==> src/rtl/proc_pkg.sv <==
// Shared encodings between the processor control FSM and the datapath:
// bus source codes, per-register strobe bit positions and ALU operations.
package proc_pkg;

    typedef enum logic [3:0] {
        SRC_NONE = 4'd0,
        SRC_PC   = 4'd1,
        SRC_AR   = 4'd2,
        SRC_DR   = 4'd3,
        SRC_OPND = 4'd4,
        SRC_AC   = 4'd5,
        SRC_R    = 4'd6,
        SRC_R1   = 4'd7,
        SRC_R2   = 4'd8,
        SRC_R3   = 4'd9,
        SRC_R4   = 4'd10,
        SRC_RSVD = 4'd11,
        SRC_DM   = 4'd12,
        SRC_IM   = 4'd13
    } src_e;

    // Note the strobe order for R1-R4 is the reverse of their bus codes.
    localparam int EN_PC     = 1;
    localparam int EN_AR     = 2;
    localparam int EN_IR     = 3;
    localparam int EN_AC     = 4;
    localparam int EN_R      = 5;
    localparam int EN_R4     = 7;
    localparam int EN_R3     = 8;
    localparam int EN_R2     = 9;
    localparam int EN_R1     = 10;
    localparam int EN_DM_WR  = 11;
    localparam int EN_ALU_AC = 12;
    localparam int EN_AC_R   = 13;

    typedef enum logic [2:0] {
        ALU_NOP = 3'd0,
        ALU_ADD = 3'd1,
        ALU_SUB = 3'd2,
        ALU_MUL = 3'd3,
        ALU_LSH = 3'd4
    } alu_op_e;

endpackage

==> src/rtl/bus_reg.sv <==
// Generic architectural register: clear beats load beats increment, else hold.
module bus_reg #(
    parameter int W = 16
) (
    input  logic         clk,
    input  logic         rst_n,
    input  logic         clr_i,
    input  logic         load_i,
    input  logic         inc_i,
    input  logic [W-1:0] d_i,
    output logic [W-1:0] q_o
);

    logic [W-1:0] q_q;
    logic [W-1:0] q_d;

    always_comb begin
        q_d = q_q;
        if (clr_i) begin
            q_d = '0;
        end else if (load_i) begin
            q_d = d_i;
        end else if (inc_i) begin
            q_d = q_q + W'(1);
        end
    end

    always_ff @(posedge clk or negedge rst_n) begin
        if (!rst_n) begin
            q_q <= '0;
        end else begin
            q_q <= q_d;
        end
    end

    assign q_o = q_q;

endmodule

==> src/rtl/datapath_bus.sv <==
// Register file and shared bus for the processor; AC, R and the ALU live here
// because they have load sources beyond the bus.
module datapath_bus
    import proc_pkg::*;
#(
    parameter int DATA_W = 16,
    parameter int ADDR_W = 16
) (
    input  logic              clk,
    input  logic              rst_n,
    input  logic [3:0]        read_en,
    input  logic [15:0]       write_en,
    input  logic [15:0]       inc_en,
    input  logic [15:0]       clr_en,
    input  logic [2:0]        alu_op,
    input  logic [DATA_W-1:0] im_rdata,
    input  logic [DATA_W-1:0] dm_rdata,
    output logic [ADDR_W-1:0] im_addr,
    output logic [ADDR_W-1:0] dm_addr,
    output logic [DATA_W-1:0] dm_wdata,
    output logic              dm_we,
    output logic [5:0]        instruction,
    output logic [15:0]       z,
    output logic [DATA_W-1:0] bus
);

    logic [ADDR_W-1:0] pc_q, ar_q;
    logic [DATA_W-1:0] ir_q, r1_q, r2_q, r3_q, r4_q;
    logic [DATA_W-1:0] ac_q, ac_d, r_q, r_d, dr_q;
    logic [DATA_W-1:0] alu_res;
    logic              unused_strobes;

    always_comb begin
        bus = '0;
        case (read_en)
            SRC_PC:   bus = DATA_W'(pc_q);
            SRC_AR:   bus = DATA_W'(ar_q);
            SRC_DR:   bus = dr_q;
            SRC_OPND: bus = {6'b0, ir_q[DATA_W-1:6]};
            SRC_AC:   bus = ac_q;
            SRC_R:    bus = r_q;
            SRC_R1:   bus = r1_q;
            SRC_R2:   bus = r2_q;
            SRC_R3:   bus = r3_q;
            SRC_R4:   bus = r4_q;
            SRC_DM:   bus = dm_rdata;
            SRC_IM:   bus = im_rdata;
            default:  bus = '0;
        endcase
    end

    bus_reg #(.W(ADDR_W)) u_pc (.clk(clk), .rst_n(rst_n), .clr_i(clr_en[EN_PC]),
        .load_i(write_en[EN_PC]), .inc_i(inc_en[EN_PC]), .d_i(bus[ADDR_W-1:0]), .q_o(pc_q));
    bus_reg #(.W(ADDR_W)) u_ar (.clk(clk), .rst_n(rst_n), .clr_i(clr_en[EN_AR]),
        .load_i(write_en[EN_AR]), .inc_i(inc_en[EN_AR]), .d_i(bus[ADDR_W-1:0]), .q_o(ar_q));
    bus_reg #(.W(DATA_W)) u_ir (.clk(clk), .rst_n(rst_n), .clr_i(clr_en[EN_IR]),
        .load_i(write_en[EN_IR]), .inc_i(inc_en[EN_IR]), .d_i(bus), .q_o(ir_q));
    bus_reg #(.W(DATA_W)) u_r1 (.clk(clk), .rst_n(rst_n), .clr_i(clr_en[EN_R1]),
        .load_i(write_en[EN_R1]), .inc_i(inc_en[EN_R1]), .d_i(bus), .q_o(r1_q));
    bus_reg #(.W(DATA_W)) u_r2 (.clk(clk), .rst_n(rst_n), .clr_i(clr_en[EN_R2]),
        .load_i(write_en[EN_R2]), .inc_i(inc_en[EN_R2]), .d_i(bus), .q_o(r2_q));
    bus_reg #(.W(DATA_W)) u_r3 (.clk(clk), .rst_n(rst_n), .clr_i(clr_en[EN_R3]),
        .load_i(write_en[EN_R3]), .inc_i(inc_en[EN_R3]), .d_i(bus), .q_o(r3_q));
    bus_reg #(.W(DATA_W)) u_r4 (.clk(clk), .rst_n(rst_n), .clr_i(clr_en[EN_R4]),
        .load_i(write_en[EN_R4]), .inc_i(inc_en[EN_R4]), .d_i(bus), .q_o(r4_q));

    always_comb begin
        alu_res = ac_q;
        case (alu_op)
            ALU_ADD: alu_res = ac_q + r_q;
            ALU_SUB: alu_res = ac_q - r_q;
            ALU_MUL: alu_res = ac_q * r_q;
            ALU_LSH: alu_res = ac_q << 1;
            default: alu_res = ac_q;
        endcase
    end

    always_comb begin
        ac_d = ac_q;
        if (clr_en[EN_AC]) begin
            ac_d = '0;
        end else if (write_en[EN_AC]) begin
            ac_d = bus;
        end else if (write_en[EN_ALU_AC]) begin
            ac_d = alu_res;
        end else if (inc_en[EN_AC]) begin
            ac_d = ac_q + DATA_W'(1);
        end

        r_d = r_q;
        if (clr_en[EN_R]) begin
            r_d = '0;
        end else if (write_en[EN_R]) begin
            r_d = bus;
        end else if (write_en[EN_AC_R]) begin
            r_d = ac_q;
        end else if (inc_en[EN_R]) begin
            r_d = r_q + DATA_W'(1);
        end
    end

    // DR is a free-running one-cycle delay of the data memory read port.
    always_ff @(posedge clk or negedge rst_n) begin
        if (!rst_n) begin
            ac_q <= '0;
            r_q  <= '0;
            dr_q <= '0;
        end else begin
            ac_q <= ac_d;
            r_q  <= r_d;
            dr_q <= dm_rdata;
        end
    end

    assign im_addr     = pc_q;
    assign dm_addr     = ar_q;
    assign dm_wdata    = bus;
    assign dm_we       = write_en[EN_DM_WR];
    assign instruction = ir_q[5:0];
    assign z           = {15'b0, (ac_q == '0)};

    assign unused_strobes = ^{write_en[0], write_en[6], write_en[15:14],
                              inc_en[0], inc_en[6], inc_en[15:11],
                              clr_en[0], clr_en[6], clr_en[15:11]};

endmodule

==> config.mk <==
export PLATFORM = ihp-sg13g2
export DESIGN_NAME = datapath_bus
export DESIGN_NICKNAME = d
export VERILOG_FILES = /design/src/rtl/proc_pkg.sv /design/src/rtl/bus_reg.sv /design/src/rtl/datapath_bus.sv
export SDC_FILE = /design/constraint.sdc
export NUM_CORES = 1
export LEC_CHECK = 0
export BUFFER_PORTS_ARGS = -buffer_cell sg13g2_buf_2
export CAP_MARGIN = 25
export CORE_ASPECT_RATIO = 1.4
export CORE_MARGIN = 20
export CORE_UTILIZATION = 65
export CTS_BUF_LIST = sg13g2_buf_4
export CTS_CLUSTER_SIZE = 6
export DETAILED_ROUTE_END_ITERATION = 12
export GPL_ROUTABILITY_DRIVEN = 0
export PLACE_DENSITY = 0.88
export SYNTH_ARGS = -nofsm -noshare
export SYNTH_HDL_FRONTEND = slang
export SYNTH_SLANG_ARGS = --single-unit
==> constraint.sdc <==
create_clock -name clk -period 4.6 [get_ports clk]
set_clock_uncertainty 0.05 [all_clocks]
set_input_delay 0.46 -clock clk [delete_from_list [all_inputs] [get_ports clk]]
set_output_delay 0.46 -clock clk [all_outputs]
set_load 0.005 [all_outputs]
==> ihp-sg13g2_excerpts/config.mk <==
# From ihp-sg13g2/config.mk (excerpt)
# A value set with ?= is a default, which the design's own settings replace.
export DONT_USE_CELLS += \
sg13g2_lgcp_1 \
sg13g2_sighold \
sg13g2_slgcp_1 \
sg13g2_dfrbp_2
export IO_PLACER_V ?= Metal2
export IO_PLACER_H ?= Metal3
export MIN_ROUTING_LAYER    ?= Metal2
export MAX_ROUTING_LAYER    ?= Metal5
==> ihp-sg13g2_excerpts/tech.lef <==
# From ihp-sg13g2/lef/sg13g2_tech.lef (excerpt)
LAYER Metal2
  TYPE ROUTING ;
  DIRECTION VERTICAL ;
  PITCH 0.48 ;
  WIDTH 0.20 ;
END Metal2
LAYER Metal3
  TYPE ROUTING ;
  DIRECTION HORIZONTAL ;
  PITCH 0.42 ;
  WIDTH 0.20 ;
END Metal3
LAYER Metal4
  TYPE ROUTING ;
  DIRECTION VERTICAL ;
  PITCH 0.48 ;
  WIDTH 0.20 ;
END Metal4
LAYER Metal5
  TYPE ROUTING ;
  DIRECTION HORIZONTAL ;
  PITCH 0.42 ;
  WIDTH 0.20 ;
END Metal5
# From ihp-sg13g2/lef/sg13g2_stdcell.lef (excerpt)
SITE CoreSite
  CLASS CORE ;
  SIZE 0.48 BY 3.78 ;
END CoreSite
==> ihp-sg13g2_excerpts/setRC.tcl <==
# From ihp-sg13g2/setRC.tcl (excerpt)
# kohm/um and pF/um, for estimates until the routed wires are extracted.
set_layer_rc -layer Metal2 -resistance 2.53519E-03 -capacitance 1.69121E-04
set_layer_rc -layer Metal3 -resistance 1.54329E-03 -capacitance 1.82832E-04
set_layer_rc -layer Metal4 -resistance 6.31424E-04 -capacitance 1.66454E-04
set_layer_rc -layer Metal5 -resistance 6.84051E-04 -capacitance 8.57431E-05
set_wire_rc -signal -resistance 2.07259E-03 -capacitance 1.73072E-04
set_wire_rc -clock -resistance 2.48603E-03 -capacitance 1.44812E-04
==> ihp-sg13g2_excerpts/cells.lib <==
/* Parts of the Liberty data used for synthesis and timing (excerpt, values as in the source).
   Cells: for some kinds of gate, the type with the most instances after synthesis (run 1). It also
   covers part of the worst setup path after synthesis (run 1). Delay tables are given for some arcs
   of that path, cut to the rows and columns near its slews and loads. Where several tables fit an
   arc's edges, the slowest sets its delay; tables that set no delay on this path are left out.
   Other cells, attributes and tables are omitted. */
/* ihp-sg13g2/lib/sg13g2_stdcell_typ_1p20V_25C.lib */
library (sg13g2_stdcell_typ_1p20V_25C) {
  delay_model : table_lookup;
  capacitive_load_unit (1,pf);
  leakage_power_unit : "1pW";
  time_unit : "1ns";
  voltage_unit : "1V";
  nom_temperature : 25;
  nom_voltage : 1.2;
  operating_conditions (sg13g2_stdcell_typ_1p20V_25C) {
    process : 1;
    temperature : 25;
    voltage : 1.2;
  }
  lu_table_template (TIMING_DELAY_7x7ds1) {
    variable_1 : input_net_transition;
    variable_2 : total_output_net_capacitance;
  }
  cell (sg13g2_a221oi_1) {
    area : 14.5152;
    pin (Y) {
      direction : "output";
      function : "!((A1*A2)+(B1*B2)+C1)";
      timing () {
        related_pin : "A1";
        timing_sense : negative_unate;
        timing_type : combinational;
        when : "(A2 * !B1 * !B2 * !C1)";
        cell_fall (TIMING_DELAY_7x7ds1) {
          index_1 ("0.0186, 0.0966");
          index_2 ("0.001, 0.0234, 0.039");
          values ( \
            "0.0513112, 0.151401, 0.216943", \
            "0.0874307, 0.193523, 0.25923" \
          );
        }
      }
    }
    pin (A1) {
      direction : "input";
      capacitance : 0.00296655;
    }
    pin (A2) {
      direction : "input";
      capacitance : 0.00300247;
    }
    pin (B1) {
      direction : "input";
      capacitance : 0.00292453;
    }
    pin (B2) {
      direction : "input";
      capacitance : 0.00302059;
    }
    pin (C1) {
      direction : "input";
      capacitance : 0.0028559;
    }
  }
  cell (sg13g2_buf_1) {
    area : 7.2576;
    cell_leakage_power : 110.317;
    pin (X) {
      direction : "output";
      function : "A";
    }
    pin (A) {
      direction : "input";
      capacitance : 0.00226339;
    }
  }
  cell (sg13g2_buf_16) {
    area : 45.36;
    pin (X) {
      direction : "output";
      function : "A";
      timing () {
        related_pin : "A";
        timing_sense : positive_unate;
        timing_type : combinational;
        cell_rise (TIMING_DELAY_7x7ds1) {
          index_1 ("0.0186, 0.0966");
          index_2 ("0.001, 0.3744");
          values ( \
            "0.0559696, 0.129942", \
            "0.09361, 0.168776" \
          );
        }
      }
    }
    pin (A) {
      direction : "input";
      capacitance : 0.0170499;
    }
  }
  cell (sg13g2_nand2_1) {
    area : 7.2576;
    cell_leakage_power : 81.2456;
    pin (Y) {
      direction : "output";
      function : "!(A*B)";
      timing () {
        related_pin : "B";
        timing_sense : negative_unate;
        timing_type : combinational;
        cell_fall (TIMING_DELAY_7x7ds1) {
          index_1 ("0.0186, 0.0966, 0.174");
          index_2 ("0.001, 0.0234");
          values ( \
            "0.0350609, 0.128175", \
            "0.0596944, 0.16506", \
            "0.0739712, 0.196359" \
          );
        }
      }
    }
    pin (A) {
      direction : "input";
      capacitance : 0.00288593;
    }
    pin (B) {
      direction : "input";
      capacitance : 0.00297812;
    }
  }
  cell (sg13g2_nor2_1) {
    area : 7.2576;
    cell_leakage_power : 82.9235;
    pin (Y) {
      direction : "output";
      function : "!(A+B)";
    }
    pin (A) {
      direction : "input";
      capacitance : 0.00304068;
    }
    pin (B) {
      direction : "input";
      capacitance : 0.00291906;
    }
  }
  cell (sg13g2_o21ai_1) {
    area : 9.072;
    pin (Y) {
      direction : "output";
      function : "!((A1+A2)*B1)";
      timing () {
        related_pin : "A2";
        timing_sense : negative_unate;
        timing_type : combinational;
        cell_fall (TIMING_DELAY_7x7ds1) {
          index_1 ("0.0186, 0.0966");
          index_2 ("0.001, 0.0234");
          values ( \
            "0.0393224, 0.133673", \
            "0.0625656, 0.168741" \
          );
        }
      }
    }
    pin (A1) {
      direction : "input";
      capacitance : 0.00337155;
    }
    pin (A2) {
      direction : "input";
      capacitance : 0.0033406;
    }
    pin (B1) {
      direction : "input";
      capacitance : 0.00320963;
    }
  }
  cell (sg13g2_xnor2_1) {
    area : 14.5152;
    cell_leakage_power : 194.767;
    pin (Y) {
      direction : "output";
      function : "!(A^B)";
      timing () {
        related_pin : "B";
        timing_sense : positive_unate;
        timing_type : combinational;
        when : "A";
        cell_rise (TIMING_DELAY_7x7ds1) {
          index_1 ("0.0186, 0.0966, 0.174, 0.3294");
          index_2 ("0.001, 0.0234, 0.039");
          values ( \
            "0.0680719, 0.134896, 0.177704", \
            "0.100331, 0.168662, 0.211868", \
            "0.121679, 0.190904, 0.234317", \
            "0.151833, 0.223555, 0.266759" \
          );
        }
      }
      timing () {
        related_pin : "B";
        timing_sense : non_unate;
        timing_type : combinational;
        cell_rise (TIMING_DELAY_7x7ds1) {
          index_1 ("0.0186, 0.0966, 0.174");
          index_2 ("0.001, 0.0234, 0.039");
          values ( \
            "0.04714, 0.18021, 0.270233", \
            "0.0754391, 0.216223, 0.306536", \
            "0.0931871, 0.250497, 0.341779" \
          );
        }
      }
    }
    pin (A) {
      direction : "input";
      capacitance : 0.00562179;
    }
    pin (B) {
      direction : "input";
      capacitance : 0.00508831;
    }
  }
}
## Use of the excerpt's cells after synthesis (run 1)

Cells by type:

| library cell | count | total area (um2) |
|---|---|---|
| nand2_1 | 336 | 2,438.6 |
| nor2_1 | 323 | 2,344.2 |
| xnor2_1 | 283 | 4,107.8 |
| buf_1 | 257 | 1,865.2 |
| o21ai_1 | 195 | 1,769.0 |
| a221oi_1 | 38 | 551.6 |
| buf_16 | 3 | 136.1 |
| other types (28) | 1,148 | 17,960.7 |
| all cells | 2,583 | 31,173.2 |

## Cell delays on the worst setup path before layout (run 1)

No wires, ideal clock.

- Kind: reg2reg
- Launch clock arrival: 0.0000 ns

Arc by arc:

| library cell | timing arc | edges | slew at the input (ns) | load (pF) | arc delay (ns) | output arrival (ns) |
|---|---|---|---|---|---|---|
| dfrbpq_1 | CLK->Q | rise->rise | 0.0000 | 0.0173 | 0.1948 | 0.1948 |
| buf_16 | A->X | rise->rise | 0.0798 | 0.0373 | 0.0928 | 0.2876 |
| nand2_1 | B->Y | rise->fall | 0.0260 | 0.0056 | 0.0567 | 0.3444 |
| xnor2_1 | A->Y | fall->rise | 0.0448 | 0.0051 | 0.0881 | 0.4325 |
| xnor2_1 | B->Y | rise->rise | 0.0756 | 0.0023 | 0.0956 | 0.5280 |
| buf_1 | A->X | rise->rise | 0.0588 | 0.0222 | 0.1294 | 0.6575 |
| mux2_1 | S->X | rise->fall | 0.0993 | 0.0023 | 0.1765 | 0.8340 |
| or4_1 | D->X | fall->fall | 0.0338 | 0.0051 | 0.1615 | 0.9955 |
| xnor2_1 | B->Y | fall->rise | 0.0487 | 0.0152 | 0.1444 | 1.1398 |
| xor2_1 | A->X | rise->rise | 0.1581 | 0.0102 | 0.1831 | 1.3229 |
| xnor2_1 | B->Y | rise->rise | 0.1211 | 0.0078 | 0.1279 | 1.4508 |
| mux2_1 | S->X | rise->fall | 0.1078 | 0.0030 | 0.1808 | 1.6317 |
| a221oi_1 | B2->Y | fall->rise | 0.0358 | 0.0079 | 0.1754 | 1.8070 |
| or3_1 | B->X | rise->rise | 0.1678 | 0.0029 | 0.1304 | 1.9374 |
| a221oi_1 | A1->Y | rise->fall | 0.0289 | 0.0036 | 0.0675 | 2.0050 |
| buf_4 | A->X | fall->fall | 0.0720 | 0.0177 | 0.0998 | 2.1048 |
| a221oi_1 | B1->Y | fall->rise | 0.0303 | 0.0112 | 0.1912 | 2.2960 |
| and3_1 | A->X | rise->rise | 0.2082 | 0.0035 | 0.1611 | 2.4570 |
| o21ai_1 | A2->Y | rise->fall | 0.0395 | 0.0029 | 0.0540 | 2.5110 |
| a221oi_1 | B1->Y | fall->rise | 0.0405 | 0.0052 | 0.1412 | 2.6522 |
| a21o_1 | A1->X | rise->rise | 0.1369 | 0.0028 | 0.1358 | 2.7880 |
| a21o_1 | A2->X | rise->rise | 0.0307 | 0.0014 | 0.0912 | 2.8792 |

- Arrival: 2.8792 ns
- Required time: 4.4329 ns
- Setup slack: 1.5538 ns

==> results of run 1 <==
## metal layers
metal   vias up  part of all wire, %
Metal1     8834                    -
Metal2     8273                   48
Metal3     1388                   36
Metal4       23                   16
Metal5        -                 0.13
## worst paths after layout
path / cells after the start / endpoint
min: 1 / dr_q[15]
max reg2reg: 21 / ac_q[15]
min reg2reg: 4 / u_r4.q_o[15]
max in group asynchronous: 6 / u_r3.q_o[3]
max: 21 / ac_q[15]
min in group asynchronous: 1 / u_pc.q_o[9]
## cells by family (layout without fill, tap and decap cells)
| group | count (synthesis) | after routing |
|---|---|---|
| AO/OA/AOI/OAI | 588 | 588 |
| XOR/XNOR | 375 | 375 |
| buffers and inverters | 439 | 534 |
| other | 1 | 15 |
| multiplexers | 13 | 13 |
| AND/OR/NAND/NOR | 1007 | 1007 |
| flip-flops | 160 | 160 |
## report_power, final
| part | switching [mW] | internal [mW] | total [mW] |
|---|---|---|---|
| clock network | 0.368 | 0.389 | 0.758 |
| logic | 0.623 | 0.372 | 0.996 |
| registers | 0.0744 | 1.98 | 2.05 |
## worst register-to-register path, stage delays in order (launching register included)
cell      delay, ps
dfrbpq_1        220
buf_1           180
buf_1           230
buf_1           210
nand2_1         150
o21ai_1         190
a21oi_1         130
nand2b_1        110
xor2_1          140
xor2_1          170
xnor2_1         270
xnor2_1         250
mux2_1          210
a21o_1          150
nor2_2          120
nor2_1           80
a221oi_1        260
and3_1          180
o21ai_1         130
a221oi_1        210
a21o_1          150
a21o_1          100
## Yosys cell counts, types with 36 or more instances
library cell	n
buf_1	257
a22oi_1	145
a21o_1	36
and2_1	40
inv_1	119
nand4_1	45
nor2_1	323
xor2_1	92
a21oi_1	171
a221oi_1	38
xnor2_1	283
nand2b_1	38
nand2_1	336
or2_1	39
o21ai_1	195
dfrbpq_1	160
nand3_1	68
## registers in the layout (all words and copies together) (netlist names)
signal	cells
dr_q	16
u_r3.q_o	16
u_r4.q_o	16
u_pc.q_o	16
u_r1.q_o	16
ac_q	16
r_q	16
u_ir.q_o	16
u_r2.q_o	16
u_ar.q_o	16
## stage by stage
stage                     hold slack [ps]  cell area, um^2  setup slack [ps]
after floorplan                       317            31300              1550
after global placement                336            31400               825
after detailed placement              345            31400               690
after CTS                            89.7            32100               674
after global routing                 60.0            32100               300
final                                 101            32100               604
## cell type report
| type | count | area (um^2) | share of cell area (%) |
|---|---|---|---|
| flip-flops and latches | 160 | 7840 | 24.4 |
| inverters | 119 | 648 | 2.02 |
| tie cells | 15 | 109 | 0.340 |
| clock buffers | 49 | 711 | 2.22 |
| multi-input cells | 1983 | 19800 | 61.9 |
| repair buffers | 366 | 2910 | 9.08 |
## layout by cell type, fill, tap and decap left out
master / n
nand3_1: 68
o21ai_1: 195
or4_1: 4
or2_1: 39
a21o_1: 36
nand2_1: 336
or3_1: 5
nor2_1: 323
mux2_1: 13
nor4_2: 1
a221oi_1: 38
dfrbpq_1: 160
a21oi_1: 171
nand2b_1: 38
and3_1: 20
nand3b_1: 4
nand4_1: 45
a22oi_1: 145
tielo: 15
buf_2: 141
and4_1: 5
buf_4: 49
and2_1: 40
nor2_2: 2
xor2_1: 92
a21oi_2: 3
xnor2_1: 283
nor2b_1: 28
nor4_1: 10
nor3_1: 35
nand2_2: 4
buf_1: 225
inv_1: 119
==> impl_metrics.tcl, run 1 <==
set metrics [dict create \
    synthFlopType "dfrbpq_1" \
    layout-drive-gt1-share_pct 7.43 \
    startpoint_of_the_most_critical_hold_path "dm_rdata[15]" \
    cpPeakStageDelay_ps 270 \
    setup_viol_count_final 0 \
    detail_route.iter0.violations 1777 \
    number_of_gates_given_a_new_drive_strength_after_cts 0 \
    placed_cells_incl_taps 2643 \
    tapCellCount 0 \
    cellLeakagePower_nw 1070 \
    first_global_vias 16700 \
    shortest_clock_period_the_worst_path_allows_after_layout_ps 4000 \
    numPortBuffers 140 \
    synth_compound_area_share_pct 19.1 \
    setup.reg_to_reg.worst_slack_ps 600 \
    tns_ps 0 \
    synth.distinct_cells 35 \
    outcome "complete, but fails checks" \
    postSynthAreaPerCell_um2 12.1 \
    floorplan.initialDensity_pct 66.6 \
    grt_first_pass_wirelength_um 116000 \
    cts_sinks 160 \
    failed_checks "fanout limit" \
    post_synth_instance_area_um2 31200 \
    post-cts-setup-buffers 0 \
    maximum_number_of_pins_on_one_net_before_global_route_repair 17 \
    grt_use_metal3_pct 18.4 \
    globalRouteTotalUtil_pct 14.6 \
    drtPass1Iterations 5 \
    metal2_length_um 36200 \
    synthSimpleGateAreaFrac_pct 26.4 \
    areaGrowthSynthToFinish_pct 2.85 \
    post_synthesis_instance_total 2583 \
    clock_tree.htree_level_count 5 \
    arrival_ps 4230 \
    critical_path.slowest_cell "xnor2_1" \
    route.final.wire_length_um 75800 \
    gr-max-usage-layer "Metal2" \
    postSynthRegisterBits 160 \
    count_of_inserted_antenna_diode_cells 0 \
    ios 176 \
    crit_path_start "ac_q[2]" \
    startpoint_type "flop" \
    cts-buffers-inserted 49 \
    netlist.area_leader.share_pct 25.1 \
    worstSetupEndpointType "flop" \
    die_width_um 225 \
    rows 67 \
    synth_area_leaders "dfrbpq_1 (25%), xnor2_1 (13%), nand2_1 (7.8%)" \
    die_y_um 299 \
    die_area_um2 67300 \
    r2r_start "ac_q[2]" \
    max_slew_margin_pct 64.5 \
    post_drt_via_cell_ratio 6.88 \
    clk_transition_reported_paths_ps 50 \
    grt_setup_unrepaired "false" \
    seq_area_frac_synth_pct 25.1 \
    cts-root-buf "buf_4" \
    post_layout_nonfiller_instances 2692 \
    via_count 18500 \
    final_antenna_net_count 0 \
    finalHoldViolations 0 \
    critPathMaxFanout 8 \
    dp_hpwl_um 62600 \
    max-clock-path-buffers 3 \
    fmaxAchievable_mhz 250 \
    route.metal3.wl_um 27600 \
    yosys_warnings 1 \
    fillerInstances 2382 \
    required_time_at_the_worst_slack_endpoint_ps 4840 \
    cpLargestDelayFamily "compound AO/OA/AOI/OAI gates" \
    synth_mux_area_share_pct 0.757 \
    worst-slew-pin-transition_ps 891 \
    drv_fanout 1 \
    antenna_found_initial 0 \
    insertion_delay_ps 410 \
    hp-class "primary input to flop" \
    yosys.area_share.xor_xnor_pct 17.5 \
    coreArea_um2 46800 \
    metal4_usage_pct 4.20 \
    final_period_util_pct 86.9 \
    metal2_usage_pct 38.6 \
    drc 0 \
    total_power_mw 3.81 \
    critPathKind "flop to flop" \
    globalRoute.totalOverflow 0 \
    power_density_nw_per_um2 119 \
    metal4RoutedLength_um 11800 \
    synth_top_area_cell "dfrbpq_1" \
    max-vdd-ir-drop_v 0.00381 \
    critical_path.cell_chain "buf_1, buf_1, buf_1, nand2_1, o21ai_1, a21oi_1, nand2b_1, xor2_1, xor2_1, xnor2_1, xnor2_1, mux2_1, a21o_1, nor2_2, nor2_1, a221oi_1, and3_1, o21ai_1, a221oi_1, a21o_1, a21o_1" \
    finalNetCount 2783 \
    finalMaxSlewViolations 0 \
    post_drt_wl_per_cell_um 28.1 \
    synth_comb_area_leader "simple AND/OR/NAND/NOR gates" \
    crit_buf_inv 3 \
    hold_bufs_inserted_after_cts 0 \
    tritoncts "done" \
    utilization_pct 68.5 \
    drv.max_cap_violation_count 0 \
]
(Power assumes the default switching activity.)
==> run 2, diff against run 1 <==
CTS_BUF_LIST = default   (was sg13g2_buf_4)
GPL_TIMING_DRIVEN = 0   (was default)
==> run 2 against run 1 <==
Compared with the run above: the run still ends with fanout limit unresolved; combinational power increased by 21%; register-to-register slack worse by 310 ps; sequential share of layout area is 2.1 points lower; wire length is 24% higher; critical path depth grew 5; first-iteration DRC count is 21% higher; cell count increased by 9.0%; global-route usage grew 3.4 points; highest routed layer unchanged.
==> impl_metrics.tcl, run 2 (same netlist as run 1, synthesis figures left out) <==
set metrics [dict create \
    outcome "complete, but fails checks" \
    failed_checks "fanout limit" \
    finalNetCount 3026 \
    numPortBuffers 117 \
    coreArea_um2 46800 \
    max-clock-path-buffers 3 \
    die_width_um 225 \
    grt_setup_unrepaired "false" \
    arrival_ps 4510 \
    die_y_um 299 \
    critical_path.slowest_cell "buf_1" \
    fillerInstances 2210 \
    power_density_nw_per_um2 136 \
    dp_hpwl_um 75600 \
    cts_sinks 160 \
    drv_fanout 1 \
    via_count 20600 \
    p_comb_share_pct 25.4 \
    worstSetupEndpointType "flop" \
    startpoint_type "flop" \
    tapCellCount 0 \
    final_cell_area_um2 35100 \
    critPathMaxFanout 8 \
    setup_viol_count_final 0 \
    layout-drive-gt1-share_pct 8.21 \
    insertion_delay_ps 380 \
    path_common_cell "xnor2_1" \
    metal2_usage_pct 45.3 \
    ios 176 \
    post_drt_wl_per_cell_um 32.0 \
    hp-class "primary input to flop" \
    placedInstanceArea_um2 33600 \
    post_drt_via_cell_ratio 7.03 \
    route.metal3.wl_um 32600 \
    whs_ps 141 \
    tns_ps 0 \
    fmaxAchievable_mhz 232 \
    cts-buffers-inserted 49 \
    floorplan.initialDensity_pct 66.6 \
    share_seq_of_total_power_pct 42.5 \
    tritoncts "done" \
    areaGrowthSynthToFinish_pct 12.6 \
    p_switching_mw 1.30 \
    finalHoldViolations 0 \
    count_of_inserted_antenna_diode_cells 0 \
    antenna_found_initial 0 \
    layout_commonest_cell "buf_1" \
    maximum_number_of_pins_on_one_net_before_global_route_repair 17 \
    layout_common_cells "buf_1 (427), nand2_1 (336), nor2_1 (323)" \
    die_area_um2 67300 \
    shortest_clock_period_the_worst_path_allows_after_layout_ps 4300 \
    critPathKind "flop to flop" \
    required_time_at_the_worst_slack_endpoint_ps 4810 \
    final_period_util_pct 93.5 \
    gr-max-usage-layer "Metal2" \
    clock_tree.htree_level_count 5 \
    final_antenna_net_count 0 \
    drtPass1Iterations 5 \
    route.final.wire_length_um 94000 \
    drv.max_cap_violation_count 0 \
    metal2_length_um 40200 \
    cts-root-buf "buf_8" \
    internal-power_mw 3.46 \
    grt_first_pass_wirelength_um 137000 \
    cpPeakStageDelay_ps 230 \
    drc 0 \
    grt_use_metal3_pct 21.8 \
    rows 67 \
    finalMaxSlewViolations 0 \
    first_global_vias 18500 \
    power_switching_share_pct 27.3 \
    worst-slew-pin-transition_ps 407 \
    metal4RoutedLength_um 20500 \
    clk_transition_reported_paths_ps 30 \
    detail_route.iter0.violations 2158 \
    globalRouteTotalUtil_pct 17.9 \
    clock_power_share_pct 32.1 \
    metal4_usage_pct 8.27 \
    max_slew_margin_pct 83.8 \
    globalRoute.totalOverflow 0 \
    cellLeakagePower_nw 948 \
    max-vdd-ir-drop_v 0.00354 \
]
-- run 2: cell count changes in the layout (fill, tap and decap cells not counted), sizes merged --
| cell | before | now |
|---|---|---|
| buf | 415 | 658 |
-- run 2: metrics by stage --
step                setup slack (ps)  instances  power (mW)  util (%)
CTS                              196       2931        4.70      74.9
global route                    17.4       2935        4.88      75.0
global placement                1030       2714        3.11      69.1
floorplan                       1550       2597        2.79         -
finish                           297       2935        4.76      75.0
detailed placement               220       2882        3.19      71.7
-- run 2: final timing paths --
path | from | endpoint | slack, ps | cells past startpoint
worst min register to register | u_r4.q_o[15] | u_r4.q_o[15] | 340 | 4
worst max register to register | ac_q[2] | ac_q[15] | 300 | 26
worst max-delay path | ac_q[2] | ac_q[15] | 300 | 26
max in group asynchronous | rst_n | u_ar.q_o[9] | 3160 | 5
worst min-delay path | dm_rdata[12] | dr_q[12] | 140 | 1
min in group asynchronous | rst_n | u_r4.q_o[9] | 670 | 3
-- run 2: repair_timing --
action	4_1_cts	5_1_grt
setup endpoints to repair	0	2
setup buffers	0	4
hold buffers	0	0
gates resized for setup	0	1
-- run 2: power by group through the flow --
stage                     Sequential, mW  Clock, mW  Combinational, mW
after floorplan                     2.03          0              0.764
after global placement              2.04          0               1.06
after detailed placement            2.04          0               1.16
after CTS                           2.02       1.51               1.17
after global routing                2.03       1.57               1.29
final                               2.03       1.53               1.21
-- run 2: cell type report --
type,count,area (um^2),area share [%]
tie,15,109,0.310
clock buffer,49,1500,4.29
multi-input combinational,1983,19800,56.5
timing repair buffer,289,2310,6.59
sequential,160,7840,22.3
buffer,320,2840,8.09
inverter,119,648,1.85
-- run 2: critical path, delay by kind of cell (launching register included) --
family	cells	cell delay (ps)
buf+inv	9	1480
xor+xnor	8	1280
compound gates	6	870
simple gates	3	310
flops	1	210
-- run 2: per-layer routing --
| layer | part of all wire (%) | vias to the layer above |
|---|---|---|
| Metal1 | - | 9348 |
| Metal2 | 43 | 9163 |
| Metal3 | 35 | 1996 |
| Metal4 | 22 | 140 |
| Metal5 | 0.79 | - |
==> run 3, diff against run 2 <==
CELL_PAD_IN_SITES_DETAIL_PLACEMENT = 1   (was default)
CELL_PAD_IN_SITES_GLOBAL_PLACEMENT = 1   (was default)
CORE_UTILIZATION = 51   (was 65)
PLACE_DENSITY = 0.91   (was 0.88)
==> run 3 against run 2 <==
Compared with the run above: the run still ends with fanout limit unresolved; cell area grew 2.0%; clock power grew 41%; die area grew 23%; register-to-register slack lost 160 ps; critical path type unchanged; power grew 14%; sequential cell count is the same.
==> impl_metrics.tcl, run 3 (same netlist as run 1, synthesis figures left out) <==
set metrics [dict create \
    critPathMaxFanout 8 \
    arrival_ps 4590 \
    tritoncts "done" \
    dp_hpwl_um 86800 \
    count_of_inserted_antenna_diode_cells 0 \
    finalNetCount 3023 \
    post_drt_via_cell_ratio 7.31 \
    maximum_number_of_pins_on_one_net_before_global_route_repair 17 \
    globalRoute.totalOverflow 0 \
    insertion_delay_ps 300 \
    cts-root-buf "buf_16" \
    setup.reg_to_reg.worst_slack_ps 140 \
    drc 0 \
    worst-slew-pin-transition_ps 384 \
    tapCellCount 0 \
    layout_commonest_cell "buf_1" \
    clk_transition_reported_paths_ps 20 \
    rows 76 \
    finalMaxSlewViolations 0 \
    cts-buffers-inserted 49 \
    metal2_length_um 53200 \
    outcome "complete, but fails checks" \
    metal4RoutedLength_um 21700 \
    grt_first_pass_wirelength_um 164000 \
    hp-class "primary input to flop" \
    placed_cells_incl_taps 2881 \
    areaGrowthSynthToFinish_pct 14.8 \
    ios 176 \
    finalHoldViolations 0 \
    layout-drive-gt1-share_pct 8.29 \
    final_antenna_net_count 0 \
    required_time_at_the_worst_slack_endpoint_ps 4730 \
    die_width_um 249 \
    whs_ps 212 \
    startpoint_type "flop" \
    tns_ps 0 \
    drv.max_cap_violation_count 0 \
    post_layout_nonfiller_instances 2932 \
    numPortBuffers 117 \
    worstSetupEndpointType "flop" \
    critPathKind "flop to flop" \
    shortest_clock_period_the_worst_path_allows_after_layout_ps 4460 \
    failed_checks "fanout limit" \
    globalRouteTotalUtil_pct 17.7 \
    final_period_util_pct 96.9 \
    antenna_found_initial 0 \
    first_global_vias 20100 \
    die_area_um2 82800 \
    coreArea_um2 60000 \
    drtPass1Iterations 5 \
    cellLeakagePower_nw 1360 \
    max-vdd-ir-drop_v 0.00359 \
    route.final.wire_length_um 113000 \
    cts_sinks 160 \
    via_count 21400 \
    clock_tree.htree_level_count 5 \
    route.metal3.wl_um 37600 \
    hold_bufs_inserted_after_cts 0 \
    max-clock-path-buffers 3 \
    die_y_um 333 \
    grt_setup_unrepaired "false" \
    detail_route.iter0.violations 2131 \
    post_drt_wl_per_cell_um 38.5 \
    power_density_nw_per_um2 152 \
    setup_viol_count_final 0 \
    drv_fanout 1 \
    fmaxAchievable_mhz 224 \
    max_slew_margin_pct 84.7 \
    floorplan.initialDensity_pct 52.0 \
    layout_common_cells "buf_1 (422), nand2_1 (336), nor2_1 (323)" \
]
-- run 3: cell types whose count changed in the layout (fill, tap and decap cells not counted) --
cell | before | now
buf_16 | 19 | 52
buf_8 | 46 | 13
buf_1 | 427 | 422
buf_2 | 147 | 149
-- run 3: metal layers --
layer / global-route usage, % / vias up / part of all wire (%)
Metal1: - / 9356 / -
Metal2: 46.1 / 10200 / 47
Metal3: 20.6 / 1828 / 33
Metal4: 7.57 / 65 / 19
Metal5: 0.0419 / - / 0.42
-- run 3: final timing paths --
kind	start	depth (start not counted)	to
setup / recovery	ac_q[1]	25	ac_q[14]
hold / removal	dm_rdata[12]	1	dr_q[12]
setup reg to reg	ac_q[1]	25	ac_q[14]
hold reg to reg	u_r3.q_o[11]	3	u_r3.q_o[11]
max in group asynchronous	rst_n	5	u_ir.q_o[13]
min in group asynchronous	rst_n	2	r_q[6]
-- run 3: worst max-delay path, cell delays in order (launching register included) --
cell and delay, ps:
dfrbpq_1 170, buf_4 90, buf_1 200, buf_8 140, buf_1 210, buf_2 170
buf_1 240, buf_1 210, buf_1 260, a221oi_1 210, o21ai_1 280, a221oi_1 180
nor2_1 110, a21oi_1 130, o21ai_1 110, buf_1 150, a21oi_1 170, a21oi_1 170
a21oi_1 100, a21o_1 170, a21oi_1 170, a21o_1 120, nand4_1 190, a21oi_1 130
a22oi_1 80, a21o_1 120
-- run 3: metrics by stage --
stage	setup slack [ps]	cell area (um^2)	utilization [%]	power, mW
after floorplan	1550	31300	-	2.79
after global placement	947	32300	53.9	3.11
after detailed placement	163	33600	55.9	3.22
after CTS	123	35800	59.6	5.38
after global routing	39.9	35800	59.7	5.57
final	142	35800	59.7	5.44
-- run 3: what timing repair did --
| action | CTS | global route |
|---|---|---|
| gates resized for setup | 0 | 2 |
| setup buffers | 0 | 2 |
| setup endpoints to repair | 0 | 5 |
-- run 3: area by class of cell --
class,instances,area (um^2)
tie,15,109
clock buffer,49,2220
inverter,119,648
multi-input combinational,1983,19800
fill,4458,24200
sequential,160,7840
buffer,320,2840
timing repair buffer,286,2300
-- run 3: where the power goes --
part	internal, mW	switching (mW)
registers	1.99	0.0412
logic	0.441	0.808
clock network	1.54	0.613
total	3.97	1.46
